$ cat config.mk
export PLATFORM = ihp-sg13g2
export DESIGN_NAME = alu_issue_stage
export DESIGN_NICKNAME = d
export VERILOG_FILES = /design/src/rtl/alu_issue_stage.sv
export SDC_FILE = /design/constraint.sdc
export NUM_CORES = 1
export LEC_CHECK = 0
export BUFFER_PORTS_ARGS = -buffer_cell sg13g2_buf_2
export CAP_MARGIN = 25
export CORE_MARGIN = 22
export CORE_UTILIZATION = 56
export CTS_CLUSTER_SIZE = 6
export DETAILED_ROUTE_END_ITERATION = 8
export PLACE_DENSITY = 0.87
export SLEW_MARGIN = 20
export SYNTH_ARGS = -nofsm -noshare
export SYNTH_HDL_FRONTEND = slang
export SYNTH_SLANG_ARGS = --single-unit
$ cat constraint.sdc
create_clock -name clk -period 1.7 [get_ports clk]
set_clock_uncertainty 0.1 [all_clocks]
set_input_delay 0.085 -clock clk [delete_from_list [all_inputs] [get_ports clk]]
set_output_delay 0.085 -clock clk [all_outputs]
set_load 0.02 [all_outputs]
$ cat src/rtl/alu_issue_stage.sv
// Issue/writeback sequencer in front of a combinational ALU: IDLE -> EXEC -> WB.
// Optional macro ALU_ISSUE_BYPASS_EN lets a new op be accepted during the writeback handshake.
module alu_issue_stage #(
    parameter int REG_ADDR_W = 2,
    parameter int CNT_W      = 16
) (
    input  logic                  clk,
    input  logic                  reset,
    input  logic                  req_valid,
    output logic                  req_ready,
    input  logic [2:0]            req_cmd,
    input  logic [7:0]            req_a,
    input  logic [7:0]            req_b,
    input  logic [REG_ADDR_W-1:0] req_dst,
    output logic [2:0]            alu_cmd,
    output logic [7:0]            alu_a,
    output logic [7:0]            alu_b,
    input  logic [7:0]            alu_rslt,
    input  logic                  alu_flag,
    output logic                  wb_valid,
    input  logic                  wb_ready,
    output logic [7:0]            wb_data,
    output logic [REG_ADDR_W-1:0] wb_dst,
    output logic                  flag_q,
    output logic [CNT_W-1:0]      retired,
    output logic [1:0]            o_dbg_state
);

    typedef enum logic [1:0] {
        IDLE = 2'd0,
        EXEC = 2'd1,
        WB   = 2'd2
    } state_t;

    localparam logic [2:0] CMD_CMP = 3'b111;

    state_t                r_state;
    logic [2:0]            r_alu_cmd;
    logic [7:0]            r_alu_a;
    logic [7:0]            r_alu_b;
    logic [REG_ADDR_W-1:0] r_dst;
    logic                  r_wb_valid;
    logic [7:0]            r_wb_data;
    logic [REG_ADDR_W-1:0] r_wb_dst;
    logic                  r_flag;
    logic [CNT_W-1:0]      r_retired;
    logic                  w_req_ready;
    logic                  w_accept;

    // Handshake: a transfer happens on any rising edge where valid and ready are both high.
`ifdef ALU_ISSUE_BYPASS_EN
    assign w_req_ready = !reset && ((r_state == IDLE) || ((r_state == WB) && wb_ready));
`else
    assign w_req_ready = !reset && (r_state == IDLE);
`endif
    assign w_accept = req_valid && w_req_ready;

    always_ff @(posedge clk) begin
        if (reset) begin
            r_state    <= IDLE;
            r_alu_cmd  <= '0;
            r_alu_a    <= '0;
            r_alu_b    <= '0;
            r_dst      <= '0;
            r_wb_valid <= 1'b0;
            r_wb_data  <= '0;
            r_wb_dst   <= '0;
            r_flag     <= 1'b0;
            r_retired  <= '0;
        end else begin
            case (r_state)
                IDLE: begin
                    if (w_accept) begin
                        r_alu_cmd <= req_cmd;
                        r_alu_a   <= req_a;
                        r_alu_b   <= req_b;
                        r_dst     <= req_dst;
                        r_state   <= EXEC;
                    end
                end
                EXEC: begin
                    r_flag <= alu_flag;
                    if (r_alu_cmd == CMD_CMP) begin
                        r_retired <= r_retired + CNT_W'(1);
                        r_state   <= IDLE;
                    end else begin
                        r_wb_data  <= alu_rslt;
                        r_wb_dst   <= r_dst;
                        r_wb_valid <= 1'b1;
                        r_state    <= WB;
                    end
                end
                WB: begin
                    if (wb_ready) begin
                        r_wb_valid <= 1'b0;
                        r_retired  <= r_retired + CNT_W'(1);
                        // Only reachable with bypass; otherwise w_accept is low in WB.
                        if (w_accept) begin
                            r_alu_cmd <= req_cmd;
                            r_alu_a   <= req_a;
                            r_alu_b   <= req_b;
                            r_dst     <= req_dst;
                            r_state   <= EXEC;
                        end else begin
                            r_state <= IDLE;
                        end
                    end
                end
                default: r_state <= IDLE;
            endcase
        end
    end

    assign req_ready   = w_req_ready;
    assign alu_cmd     = r_alu_cmd;
    assign alu_a       = r_alu_a;
    assign alu_b       = r_alu_b;
    assign wb_valid    = r_wb_valid;
    assign wb_data     = r_wb_data;
    assign wb_dst      = r_wb_dst;
    assign flag_q      = r_flag;
    assign retired     = r_retired;
    assign o_dbg_state = r_state;

endmodule

# Word-level counts from Yosys, hierarchy flattened
# Index checks and enable logic that the tools add are counted.
[totals]
reg_bits = 51
latch_bits = 0
ram_bits = 0
mem_bits_ro = 0
input_bits = 34
out_inout_bits = 50
wordCells = 53
mem_count = 0
[classes]
add_sub_neg = 1
n_mul = 0
div = 0
n_lt_le_gt_ge = 0
eq_ne = 7
n_shift = 0
n_mux = 23
n_bitwise = 1
n_reduce_logical = 11
[op_table]
columns = ["cell", "count"]
rows = [
  ["$mux W16", 2],
  ["$mux W8", 4],
  ["$pmux W16 S2", 1],
  ["$pmux W8 S2", 2],
  ["$add A16 B1 Y16 const B", 1],
  ["$mux W2", 5],
  ["$ne A2 B2 Y1 const B", 4],
  ["$mux W3", 2],
  ["$pmux W2 S3", 1],
  ["$pmux W3 S2", 1],
  ["$reduce_and A2 Y1", 3],
  ["$reduce_and A3 Y1", 2],
  ["$pmux W2 S2", 1],
  ["$reduce_bool A2 Y1", 2],
  ["$eq A3 B3 Y1 const B", 1],
  ["$mux W1", 3],
  ["$eq A2 B1 Y1 const B", 1],
  ["$eq A2 B2 Y1 const B", 1],
  ["$logic_and A1 B1 Y1", 2],
  ["$logic_not A2 Y1", 1],
  ["$pmux W1 S2", 1],
  ["$logic_not A1 Y1", 1],
  ["$not A1 Y1", 1],
]

# Logic depth before layout (Yosys ltp)
# Gate-level depths: netlist of run 1.
[depth]
depth_word = 6
ltp_mapped = 6
ltp_nobuf = 4

# Least setup slack after synthesis of run 1
# OpenSTA, ideal clock, no wires.
[synth_path]
path_type = "reg2reg"
start = "reg r_state[1], in the netlist o_dbg_state[1]"
end = "reg r_alu_b[0], in the netlist alu_b[0]"
setup_ps = 127
t_arrival_ps = 1010
required_time_ps = 1473
slack_ps = 463
stages_incl_launch_ff = 7
n_path_buf = 2
synth_period_minus_slack_ps = 1237
cell_sequence = "dfrbpq_1 -> nor3_1 -> and2_1 -> buf_2 -> buf_2 -> nand2_1 -> o21ai_1"
[synth_via]
elab_chain_len = 6
elab_cells_between_ends = 10
cone_classes = "eq/ne: 2; mux: 3; reduce/logical: 5"
[synth_lines]
columns = ["item", "line", "rtl"]
rows = [
  ["from (decl)", "37", "state_t r_state;"],
  ["from (signal assigned)", "60", "r_state <= IDLE;"],
  ["from (signal assigned)", "78", "r_state <= EXEC;"],
  ["from (signal assigned)", "85", "r_state <= IDLE;"],
  ["$logic_not A2 Y1 (*)", "54", "assign w_req_ready = !reset && (r_state == IDLE);"],
  ["$logic_and A1 B1 Y1 (*)", "54", ""],
  ["named net req_ready", "10", "output logic req_ready,"],
  ["$logic_and A1 B1 Y1 (*)", "56", "assign w_accept = req_valid && w_req_ready;"],
  ["$mux W8 (*)", "n/a", ""],
  ["$mux W8", "n/a", ""],
  ["$pmux W8 S2 (*)", "71", "case (r_state)"],
  ["to (signal assigned)", "76", "r_alu_b <= req_b;"],
  ["to (signal assigned)", "101", "r_alu_b <= req_b;"],
  ["to (decl)", "40", "logic [7:0] r_alu_b;"],
]
# Mark *: on every way through the listed nets, which the timed path passes. The rest lies on a longest branch. The select of a mux whose other input is x is not followed.
# A chain may end at the register's enable or synchronous reset.

# Worst setup path after layout of run 1
[layout_path]
start = "in reset"
end = "reg r_alu_a[6], in the netlist alu_a[6]"
[layout_via]
elab_chain_len = 6
[layout_lines]
columns = ["item", "line", "rtl"]
rows = [
  ["from (decl)", "8", "input logic reset,"],
  ["$logic_not A1 Y1", "54", ""],
  ["$logic_and A1 B1 Y1", "54", ""],
  ["$logic_and A1 B1 Y1", "56", ""],
  ["$mux W8 (2 in series)", "n/a", ""],
  ["$pmux W8 S2", "n/a", ""],
  ["to (signal assigned)", "75", "r_alu_a <= req_a;"],
  ["to (signal assigned)", "100", "r_alu_a <= req_a;"],
  ["to (decl)", "39", "logic [7:0] r_alu_a;"],
]
# Parallel ways exist; a longest one is shown, timed or not. The select of a mux whose other input is x is not followed.

==> impl_metrics.yaml, run 1 <==
clock_tree:
  tritoncts: "built"
  cts_root_buffer: "buf_4"
  clock_path_buffers: 2
  clkSlewWorstSetupHoldPaths_ns: 0.05
  cts-resized-gates: 0
  htreeDepth: 3
  insertion_delay_ns: 0.23
  clock_sinks: 51
  cts_made_buffers: 9
logic_synthesis:
  synth_area_leaders: "dfrbpq_1 56%, nand2_1 7.3%, mux2_1 5.7%"
  ys_seq_area_share_pct: 56.1
  synthCells: 259
  syn_area_per_cell_um2: 17.2
  synth_top_flop_cell: "dfrbpq_1"
  syn_area_um2: 4450
  yosysUniqueCellTypes: 27
  synth.most_common_cell: "dfrbpq_1"
  synth-seq-cells: 51
  netlist_top_cells_count: "51 x dfrbpq_1, 45 x nand2_1, 23 x o21ai_1"
  synth_top_cell_by_area: "dfrbpq_1"
  synth_warnings: 1
  yosys.area.top_type_share_pct: 56.1
timing:
  setup_viol: 0
  rsz0062_at_grt: "no"
  min_period_ns: 1.38
  tns_ns: 0
  worst_slew_pin_slew_ns: 0.286
  fmax_mhz: 722
  finalHoldViolations: 0
  report.final.slew_viol_count: 0
  post-route-period-util_pct: 81.5
  holdWs_ns: 0.0422
  drv_fanout: 0
  setup_ws_ns: 0.315
  maxSlewHeadroom_pct: 88.6
floorplan:
  coreArea_um2: 7720
  die_area_um2: 17700
  well_tap_count: 0
  fp.dieW_um: 133
  rows: 23
  start_util_pct: 57.7
  io_pins: 84
  die_height_um: 133
pwr:
  ir_drop_mv: 5.26
  power_density_nw_per_um2: 386
  p_comb_share_pct: 10.5
  sw_frac_of_total_pct: 17.1
  p_int_mw: 2.01
  power_switching_uw: 413
  total_power_mw: 2.42
  pwr-share-clk_pct: 19.1
  pwr-share-seq_pct: 70.4
  p_leak_nw: 138
routing:
  wl_per_cell_um: 22.8
  wl_um: 10200
  metal4WireLength_um: 451
  viasPerCell: 5.28
  first_iter_violations: 93
  wl_metal3_um: 4070
  ant_nets: 0
  drcViolationCount: 0
  num_vias: 2356
  drt-metal2-wl_um: 5660
  firstDrtPassIters: 4
setup_path:
  rr_startpoint: "o_dbg_state[1]$_SDFFE_PP0P_"
  r2r_slack_ns: 0.33
  cp-start-kind: "input port"
  r2r-end: "alu_a[6]$_SDFFE_PP0P_"
  cp_max_fo: 8
  crit_type: "in -> reg"
  cp.arrival_ns: 1.38
  reg2regPathDepth: 6
  worstSetupEndpointType: "flop"
  required_ns: 1.70
global_routing:
  grt_util_all_layers_pct: 7.91
  grt_max_degree: 9
  grt_first_pass_wirelength_um: 15500
  grt_use_metal3_pct: 11.0
  grt_pass1_vias: 2343
  busiest_layer: "Metal2"
  antenna_found_initial: 0
  metal4_usage_pct: 0.317
  grt_remaining_overflow: 0
  metal2_usage_pct: 21.7
job:
  drv_cap: 0
final_layout:
  area.growth.synth_to_final_pct: 40.9
  antennaDiodeCount: 0
  final_cell_count_no_fill: 446
  finalNetCount: 477
  final_area_um2: 6270
  postLayoutCoreUtil_pct: 81.3
  drive_gt1_share_pct: 21.5
place:
  dp_cells: 400
  placed_area_um2: 5590
  pre_cts_ws_ns: 0.365
  io_buffers: 83
  place.gp.congestion: 0.543
  dpl.hpwl_um: 7110
min_path:
  min-delay-start: "req_valid"
  whs_path_depth: 4
  min_to: "alu_a[2]$_SDFFE_PP0P_"
  hold_path_class: "in -> reg"
status:
  outcome: "completed"
-- worst max path at each step --
stage                                           start                       end
final                                           reset     alu_a[6]$_SDFFE_PP0P_
after global placement    o_dbg_state[0]$_SDFFE_PP0P_  retired[15]$_SDFFE_PP0P_
after global routing      o_dbg_state[1]$_SDFFE_PP0P_     alu_b[6]$_SDFFE_PP0P_
after floorplan           o_dbg_state[1]$_SDFFE_PP0P_     alu_b[0]$_SDFFE_PP0P_
after detailed placement  o_dbg_state[0]$_SDFFE_PP0P_  retired[15]$_SDFFE_PP0P_
after CTS                 o_dbg_state[0]$_SDFFE_PP0P_  retired[15]$_SDFFE_PP0P_
-- area by class of cell --
cell class	instances	area, um^2
multi-input combinational	187	1780
clock buffer	9	131
inverter	4	21.8
tie	51	370
clock inverter	5	27.2
fill	281	1450
timing repair buffer	139	1450
sequential	51	2500
-- sequential cells by signal, summed over array words and instances (netlist names) --
name         flops
retired         16
alu_a            8
alu_b            8
wb_data          8
alu_cmd          3
o_dbg_state      2
r_dst            2
wb_dst           2
flag_q           1
wb_valid         1
-- per-layer routing --
metal | part of all wire (%) | vias to the layer above
Metal1 | - | 1233
Metal2 | 56 | 1050
Metal3 | 40 | 73
Metal4 | 4.4 | 0
Metal5 | 0 | -
-- power by group through the flow --
stage	registers (mW)	clock network, mW	logic, mW
floorplan	1.75	0	0.0865
global placement	1.73	0	0.196
detailed placement	1.73	0	0.201
CTS	1.70	0.475	0.247
global route	1.71	0.511	0.277
finish	1.71	0.462	0.255
-- layout by cell type, fill, tap and decap left out, types with 3 or more instances in the layout --
cell / count
inv_1: 9
buf_4: 9
nor3_1: 8
buf_2: 83
nand4_1: 3
o21ai_1: 23
and4_1: 4
nand2_1: 45
dlygate4sd3_1: 32
a21oi_1: 14
tiehi: 51
nor2_1: 17
mux2_1: 14
nor4_1: 4
dfrbpq_1: 51
buf_1: 24
nand3_1: 8
nand2b_1: 22
nor2b_1: 14
-- critical path, cell delays in order --
cell	delay, ns
dlygate4sd3_1	0.36
buf_2	0.09
nor3_1	0.14
and2_1	0.18
buf_1	0.18
buf_1	0.17
nand2_1	0.10
o21ai_1	0.06
-- logic make-up (layout without fill, tap and decap cells) --
group	count (synthesis)	in the layout	share of synthesized area, %
flip-flops	51	51	56.1
buffers and inverters	20	157	3.83
AND/OR/NAND/NOR	134	134	26.1
other	1	51	0.163
AO/OA/AOI/OAI	38	38	7.78
multiplexers	14	14	5.71
XOR/XNOR	1	1	0.326
-- what timing repair did --
action / CTS / global route
setup buffers: 0 / 0
hold buffers: 32 / 0
endpoints found under the hold margin: 32 / 0
No activity file was read; power rests on OpenSTA's default activity.
==> inputs of run 2 (changes only) <==
Settings changed: CORE_UTILIZATION 56 to 52, PLACE_DENSITY 0.87 to 0.82.
Clock period 1.7 ns to 1.3 ns, I/O delays scaled along.
==> impl_metrics.yaml, run 2 (synthesis gave the netlist of run 1 again) <==
clock_tree:
  clock_sinks: 51
  cts_root_buffer: "buf_4"
  htreeDepth: 3
  clock_path_buffers: 2
  cts_made_buffers: 9
  tritoncts: "built"
  clkSlewWorstSetupHoldPaths_ns: 0.05
  insertion_delay_ns: 0.23
min_path:
  hold_path_class: "in -> reg"
  min-delay-start: "req_valid"
  whs_path_depth: 3
  min_to: "o_dbg_state[0]$_SDFFE_PP0P_"
routing:
  num_vias: 2333
  firstDrtPassIters: 4
  drcViolationCount: 0
  ant_nets: 0
  viasPerCell: 5.11
  wl_per_cell_um: 23.1
  wl_um: 10500
  first_iter_violations: 161
floorplan:
  die_height_um: 137
  well_tap_count: 0
  start_util_pct: 53.3
  coreArea_um2: 8360
  fp.dieW_um: 137
  die_area_um2: 18600
  io_pins: 84
  rows: 24
timing:
  worst_slew_pin_slew_ns: 0.189
  tns_ns: 0
  report.final.slew_viol_count: 0
  setup_viol: 0
  drv_fanout: 0
  finalHoldViolations: 0
  min_period_ns: 1.25
  fmax_mhz: 802
  post-route-period-util_pct: 95.9
  rsz0062_at_grt: "no"
  maxSlewHeadroom_pct: 92.5
  holdWs_ns: 0.104
final_layout:
  largest_reg_flops: 16
  layout_commonest_cell: "buf_2"
  finalNetCount: 488
  seqCellArea_um2: 2500
  most-common-layout-cells: "86 x buf_2, 51 x dfrbpq_1, 51 x tiehi"
  antennaDiodeCount: 0
  multi_input_area_um2: 1790
  area.growth.synth_to_final_pct: 43.4
  n_fill_cell: 367
  drive_gt1_share_pct: 22.5
  final_area_um2: 6390
  postLayoutCoreUtil_pct: 76.4
place:
  io_buffers: 83
  place.gp.congestion: 0.557
  dpl.hpwl_um: 7400
  placed_area_um2: 5680
job:
  drv_cap: 0
status:
  outcome: "completed"
setup_path:
  crit_buf_inv: 2
  cp_max_fo: 7
  r2r-end: "alu_a[6]$_SDFFE_PP0P_"
  rr_startpoint: "o_dbg_state[1]$_SDFFE_PP0P_"
  cp.arrival_ns: 1.23
  slowest_stage: "dfrbpq_1"
  crit_type: "reg -> reg"
  worstSetupEndpointType: "flop"
  path_cells: "buf_1, nor3_1, and2_2, buf_1, nand2_1, o21ai_1"
  required_ns: 1.28
  cpMostUsedCell: "buf_1"
  cp-start-kind: "flop"
  reg2regPathDepth: 6
  critical-path-top-delay-family: "simple AND/OR/NAND/NOR gates"
  cpPeakStageDelay_ns: 0.23
  r2r_slack_ns: 0.05
global_routing:
  antenna_found_initial: 0
  grt_remaining_overflow: 0
  grt_max_degree: 9
  grt_pass1_vias: 2335
  grt_util_all_layers_pct: 7.86
  grt_first_pass_wirelength_um: 15700
pwr:
  p_leak_nw: 164
  power_density_nw_per_um2: 499
  ir_drop_mv: 5.38
==> run 2: cell type report <==
type / instances / area share, %
clock inverters: 5 / 0.426
clock buffers: 9 / 2.05
inverters: 4 / 0.341
flip-flops and latches: 51 / 39.1
tie cells: 51 / 5.80
repair buffers: 150 / 24.3
multi-input cells: 187 / 28.0
==> run 2: layer usage <==
layer | global-route usage, % | wire, um
Metal5 | 0 | 0
Metal2 | 21.8 | 6080
Metal3 | 10.8 | 4160
Metal4 | 0.287 | 309
==> run 2: where the power goes <==
part / internal, mW / switching [mW]
clock: 0.267 / 0.345
combinational: 0.165 / 0.180
sequential: 2.20 / 0.0292
==> run 2: through the flow <==
stage	setup WS (ns)	power [mW]	instances
CTS	0.0652	3.18	455
detailed placement	0.0796	2.53	409
floorplan	0.0629	2.40	309
finish	0.0529	3.19	457
global placement	0.0904	2.52	409
global route	0.00122	3.29	457
==> run 2: worst reg2reg max path: cells and delay by family (launching register included) <==
kind                   cells  stage delay, ns
AND/OR/NAND/NOR            3            0.43
flip-flops                 1            0.23
AO/OA/AOI/OAI              1            0.08
buffers and inverters      2            0.27
==> run 2: how the worst max path moves through the flow <==
stage / start / end / slack [ns] / depth (start not counted)
global route: o_dbg_state[1]$_SDFFE_PP0P_ / alu_a[6]$_SDFFE_PP0P_ / 0.001 / 6
finish: o_dbg_state[1]$_SDFFE_PP0P_ / alu_a[6]$_SDFFE_PP0P_ / 0.05 / 6
global placement: alu_cmd[0]$_SDFFE_PP0P_ / retired[15]$_SDFFE_PP0P_ / 0.09 / 5
floorplan: o_dbg_state[1]$_SDFFE_PP0P_ / alu_b[0]$_SDFFE_PP0P_ / 0.06 / 6
detailed placement: alu_cmd[1]$_SDFFE_PP0P_ / retired[8]$_SDFFE_PP0P_ / 0.08 / 4
CTS: alu_cmd[1]$_SDFFE_PP0P_ / retired[8]$_SDFFE_PP0P_ / 0.07 / 4
==> run 2: what timing repair did <==
action | CTS | global route
hold buffers | 32 | 0
resized for setup | 0 | 3
setup buffers | 0 | 2
hold endpoints to repair | 31 | 0
endpoints found under the setup margin | 0 | 22
==> inputs of run 3 (changes only) <==
Settings changed: CORE_UTILIZATION 52 to 40, PLACE_DENSITY 0.82 to 0.65.
==> impl_metrics.yaml, run 3 (synthesis gave the netlist of run 1 again) <==
final_layout:
  most-common-layout-cells: "88 x buf_2, 51 x tiehi, 50 x dfrbpq_1"
  antennaDiodeCount: 0
  finalNetCount: 485
  final_area_um2: 6410
  area.growth.synth_to_final_pct: 44.1
  n_fill_cell: 584
  drive_gt1_share_pct: 24.0
  layout_commonest_cell: "buf_2"
  largest_reg_flops: 16
  postLayoutCoreUtil_pct: 59.8
min_path:
  hold_path_class: "in -> reg"
  whs_path_depth: 4
global_routing:
  grt_max_degree: 9
  grt_pass1_vias: 2294
  grt_util_all_layers_pct: 6.15
  grt_remaining_overflow: 0
  grt_first_pass_wirelength_um: 15100
  antenna_found_initial: 0
setup_path:
  r2r-end: "retired[14]$_SDFFE_PP0P_"
  cp_max_fo: 5
  reg2regPathDepth: 4
  rr_startpoint: "retired[7]$_SDFFE_PP0P_"
  crit_type: "reg -> reg"
  worstSetupStartpoint: "retired[7]$_SDFFE_PP0P_"
  worstSetupEndpointType: "flop"
  required_ns: 1.33
  cp-start-kind: "flop"
  critPathCapture: "retired[14]$_SDFFE_PP0P_"
  r2r_slack_ns: 0.08
  cp.arrival_ns: 1.25
clock_tree:
  cts_root_buffer: "buf_4"
  clkSlewWorstSetupHoldPaths_ns: 0.05
  htreeDepth: 3
  cts_made_buffers: 9
  tritoncts: "built"
  clock_path_buffers: 2
  insertion_delay_ns: 0.24
  clock_sinks: 51
routing:
  wl_um: 9930
  wl_per_cell_um: 21.9
  ant_nets: 0
  firstDrtPassIters: 4
  viasPerCell: 4.85
  first_iter_violations: 103
  num_vias: 2200
  drcViolationCount: 0
place:
  dpl.hpwl_um: 7420
  pre_cts_ws_ns: 0.0267
  place.gp.congestion: 0.543
  io_buffers: 83
  placed_area_um2: 5700
timing:
  tns_ns: 0
  drv_fanout: 0
  report.final.slew_viol_count: 0
  finalHoldViolations: 0
  worst_slew_pin_slew_ns: 0.207
  rsz0062_at_grt: "no"
  min_period_ns: 1.22
  post-route-period-util_pct: 94.1
  maxSlewHeadroom_pct: 91.7
  holdWs_ns: 0.0265
  fmax_mhz: 818
  setup_viol: 0
  setup_ws_ns: 0.0768
floorplan:
  coreArea_um2: 10700
  die_area_um2: 22400
  start_util_pct: 41.5
  io_pins: 84
  rows: 27
  well_tap_count: 0
  fp.dieW_um: 150
  die_height_um: 150
pwr:
  power_density_nw_per_um2: 498
  p_leak_nw: 305
  ir_drop_mv: 5.28
status:
  outcome: "completed"
job:
  drv_cap: 0
## run 3: changes by cell type in the layout (fill, tap and decap cells not counted), sizes merged
cell  delta
buf      -3
## run 3: worst max-delay path, stage by stage, from the launching register on
cell and delay (ns):
dfrbpq_1 0.21, and3_2 0.19, nand3_1 0.21, nor4_1 0.21
mux2_1 0.20
## run 3: cell type report
cell class                      instances  area (um^2)  share of cell area (%)
Timing Repair Buffer                  147         1570                    24.4
Clock inverter                          5         27.2                   0.424
Clock buffer                            9          131                    2.04
Sequential cell                        51         2500                    39.0
Inverter                                4         21.8                   0.339
Multi-Input combinational cell        187         1800                    28.0
Tie cell                               51          370                    5.77
## run 3: layer usage
metal   wire (um)  track usage (%)  vias to the layer above  share of wire (%)
Metal1          -                -                     1244                  -
Metal2       5320             15.4                      929                 54
Metal3       4460             9.69                       27                 45
Metal4        158            0.189                        0                1.6
Metal5          0                0                        -                  0
## run 3: power by group
part	switching (mW)	total, mW	internal [mW]
clock network	0.357	0.624	0.267
registers	0.0281	2.23	2.20
logic	0.170	0.341	0.170
total	0.555	3.19	2.64
## run 3: per-stage QoR
| stage | instances | total power [mW] |
|---|---|---|
| 2_1_floorplan | 309 | 2.40 |
| 3_3_place_gp | 407 | 2.53 |
| 3_5_place_dp | 407 | 2.54 |
| 4_1_cts | 453 | 3.21 |
| 5_1_grt | 454 | 3.30 |
| 6_report | 454 | 3.19 |
## run 3: worst min path at each step
stage / slack, ns / from / endpoint
global placement: 0.13 / req_b[6] / alu_b[6]$_SDFFE_PP0P_
detailed placement: 0.13 / req_a[3] / alu_a[3]$_SDFFE_PP0P_
CTS: 0.04 / req_valid / alu_a[7]$_SDFFE_PP0P_
floorplan: 0.06 / req_a[0] / alu_a[0]$_SDFFE_PP0P_
finish: 0.03 / req_valid / alu_a[7]$_SDFFE_PP0P_
global route: 0.02 / req_valid / alu_a[7]$_SDFFE_PP0P_
## run 3: what timing repair did
item | 4_1_cts | 5_1_grt
setup endpoints to repair | 0 | 30
setup buffers | 0 | 1
hold buffers | 32 | 0
gates resized for setup | 0 | 7
endpoints found under the hold margin | 31 | 0
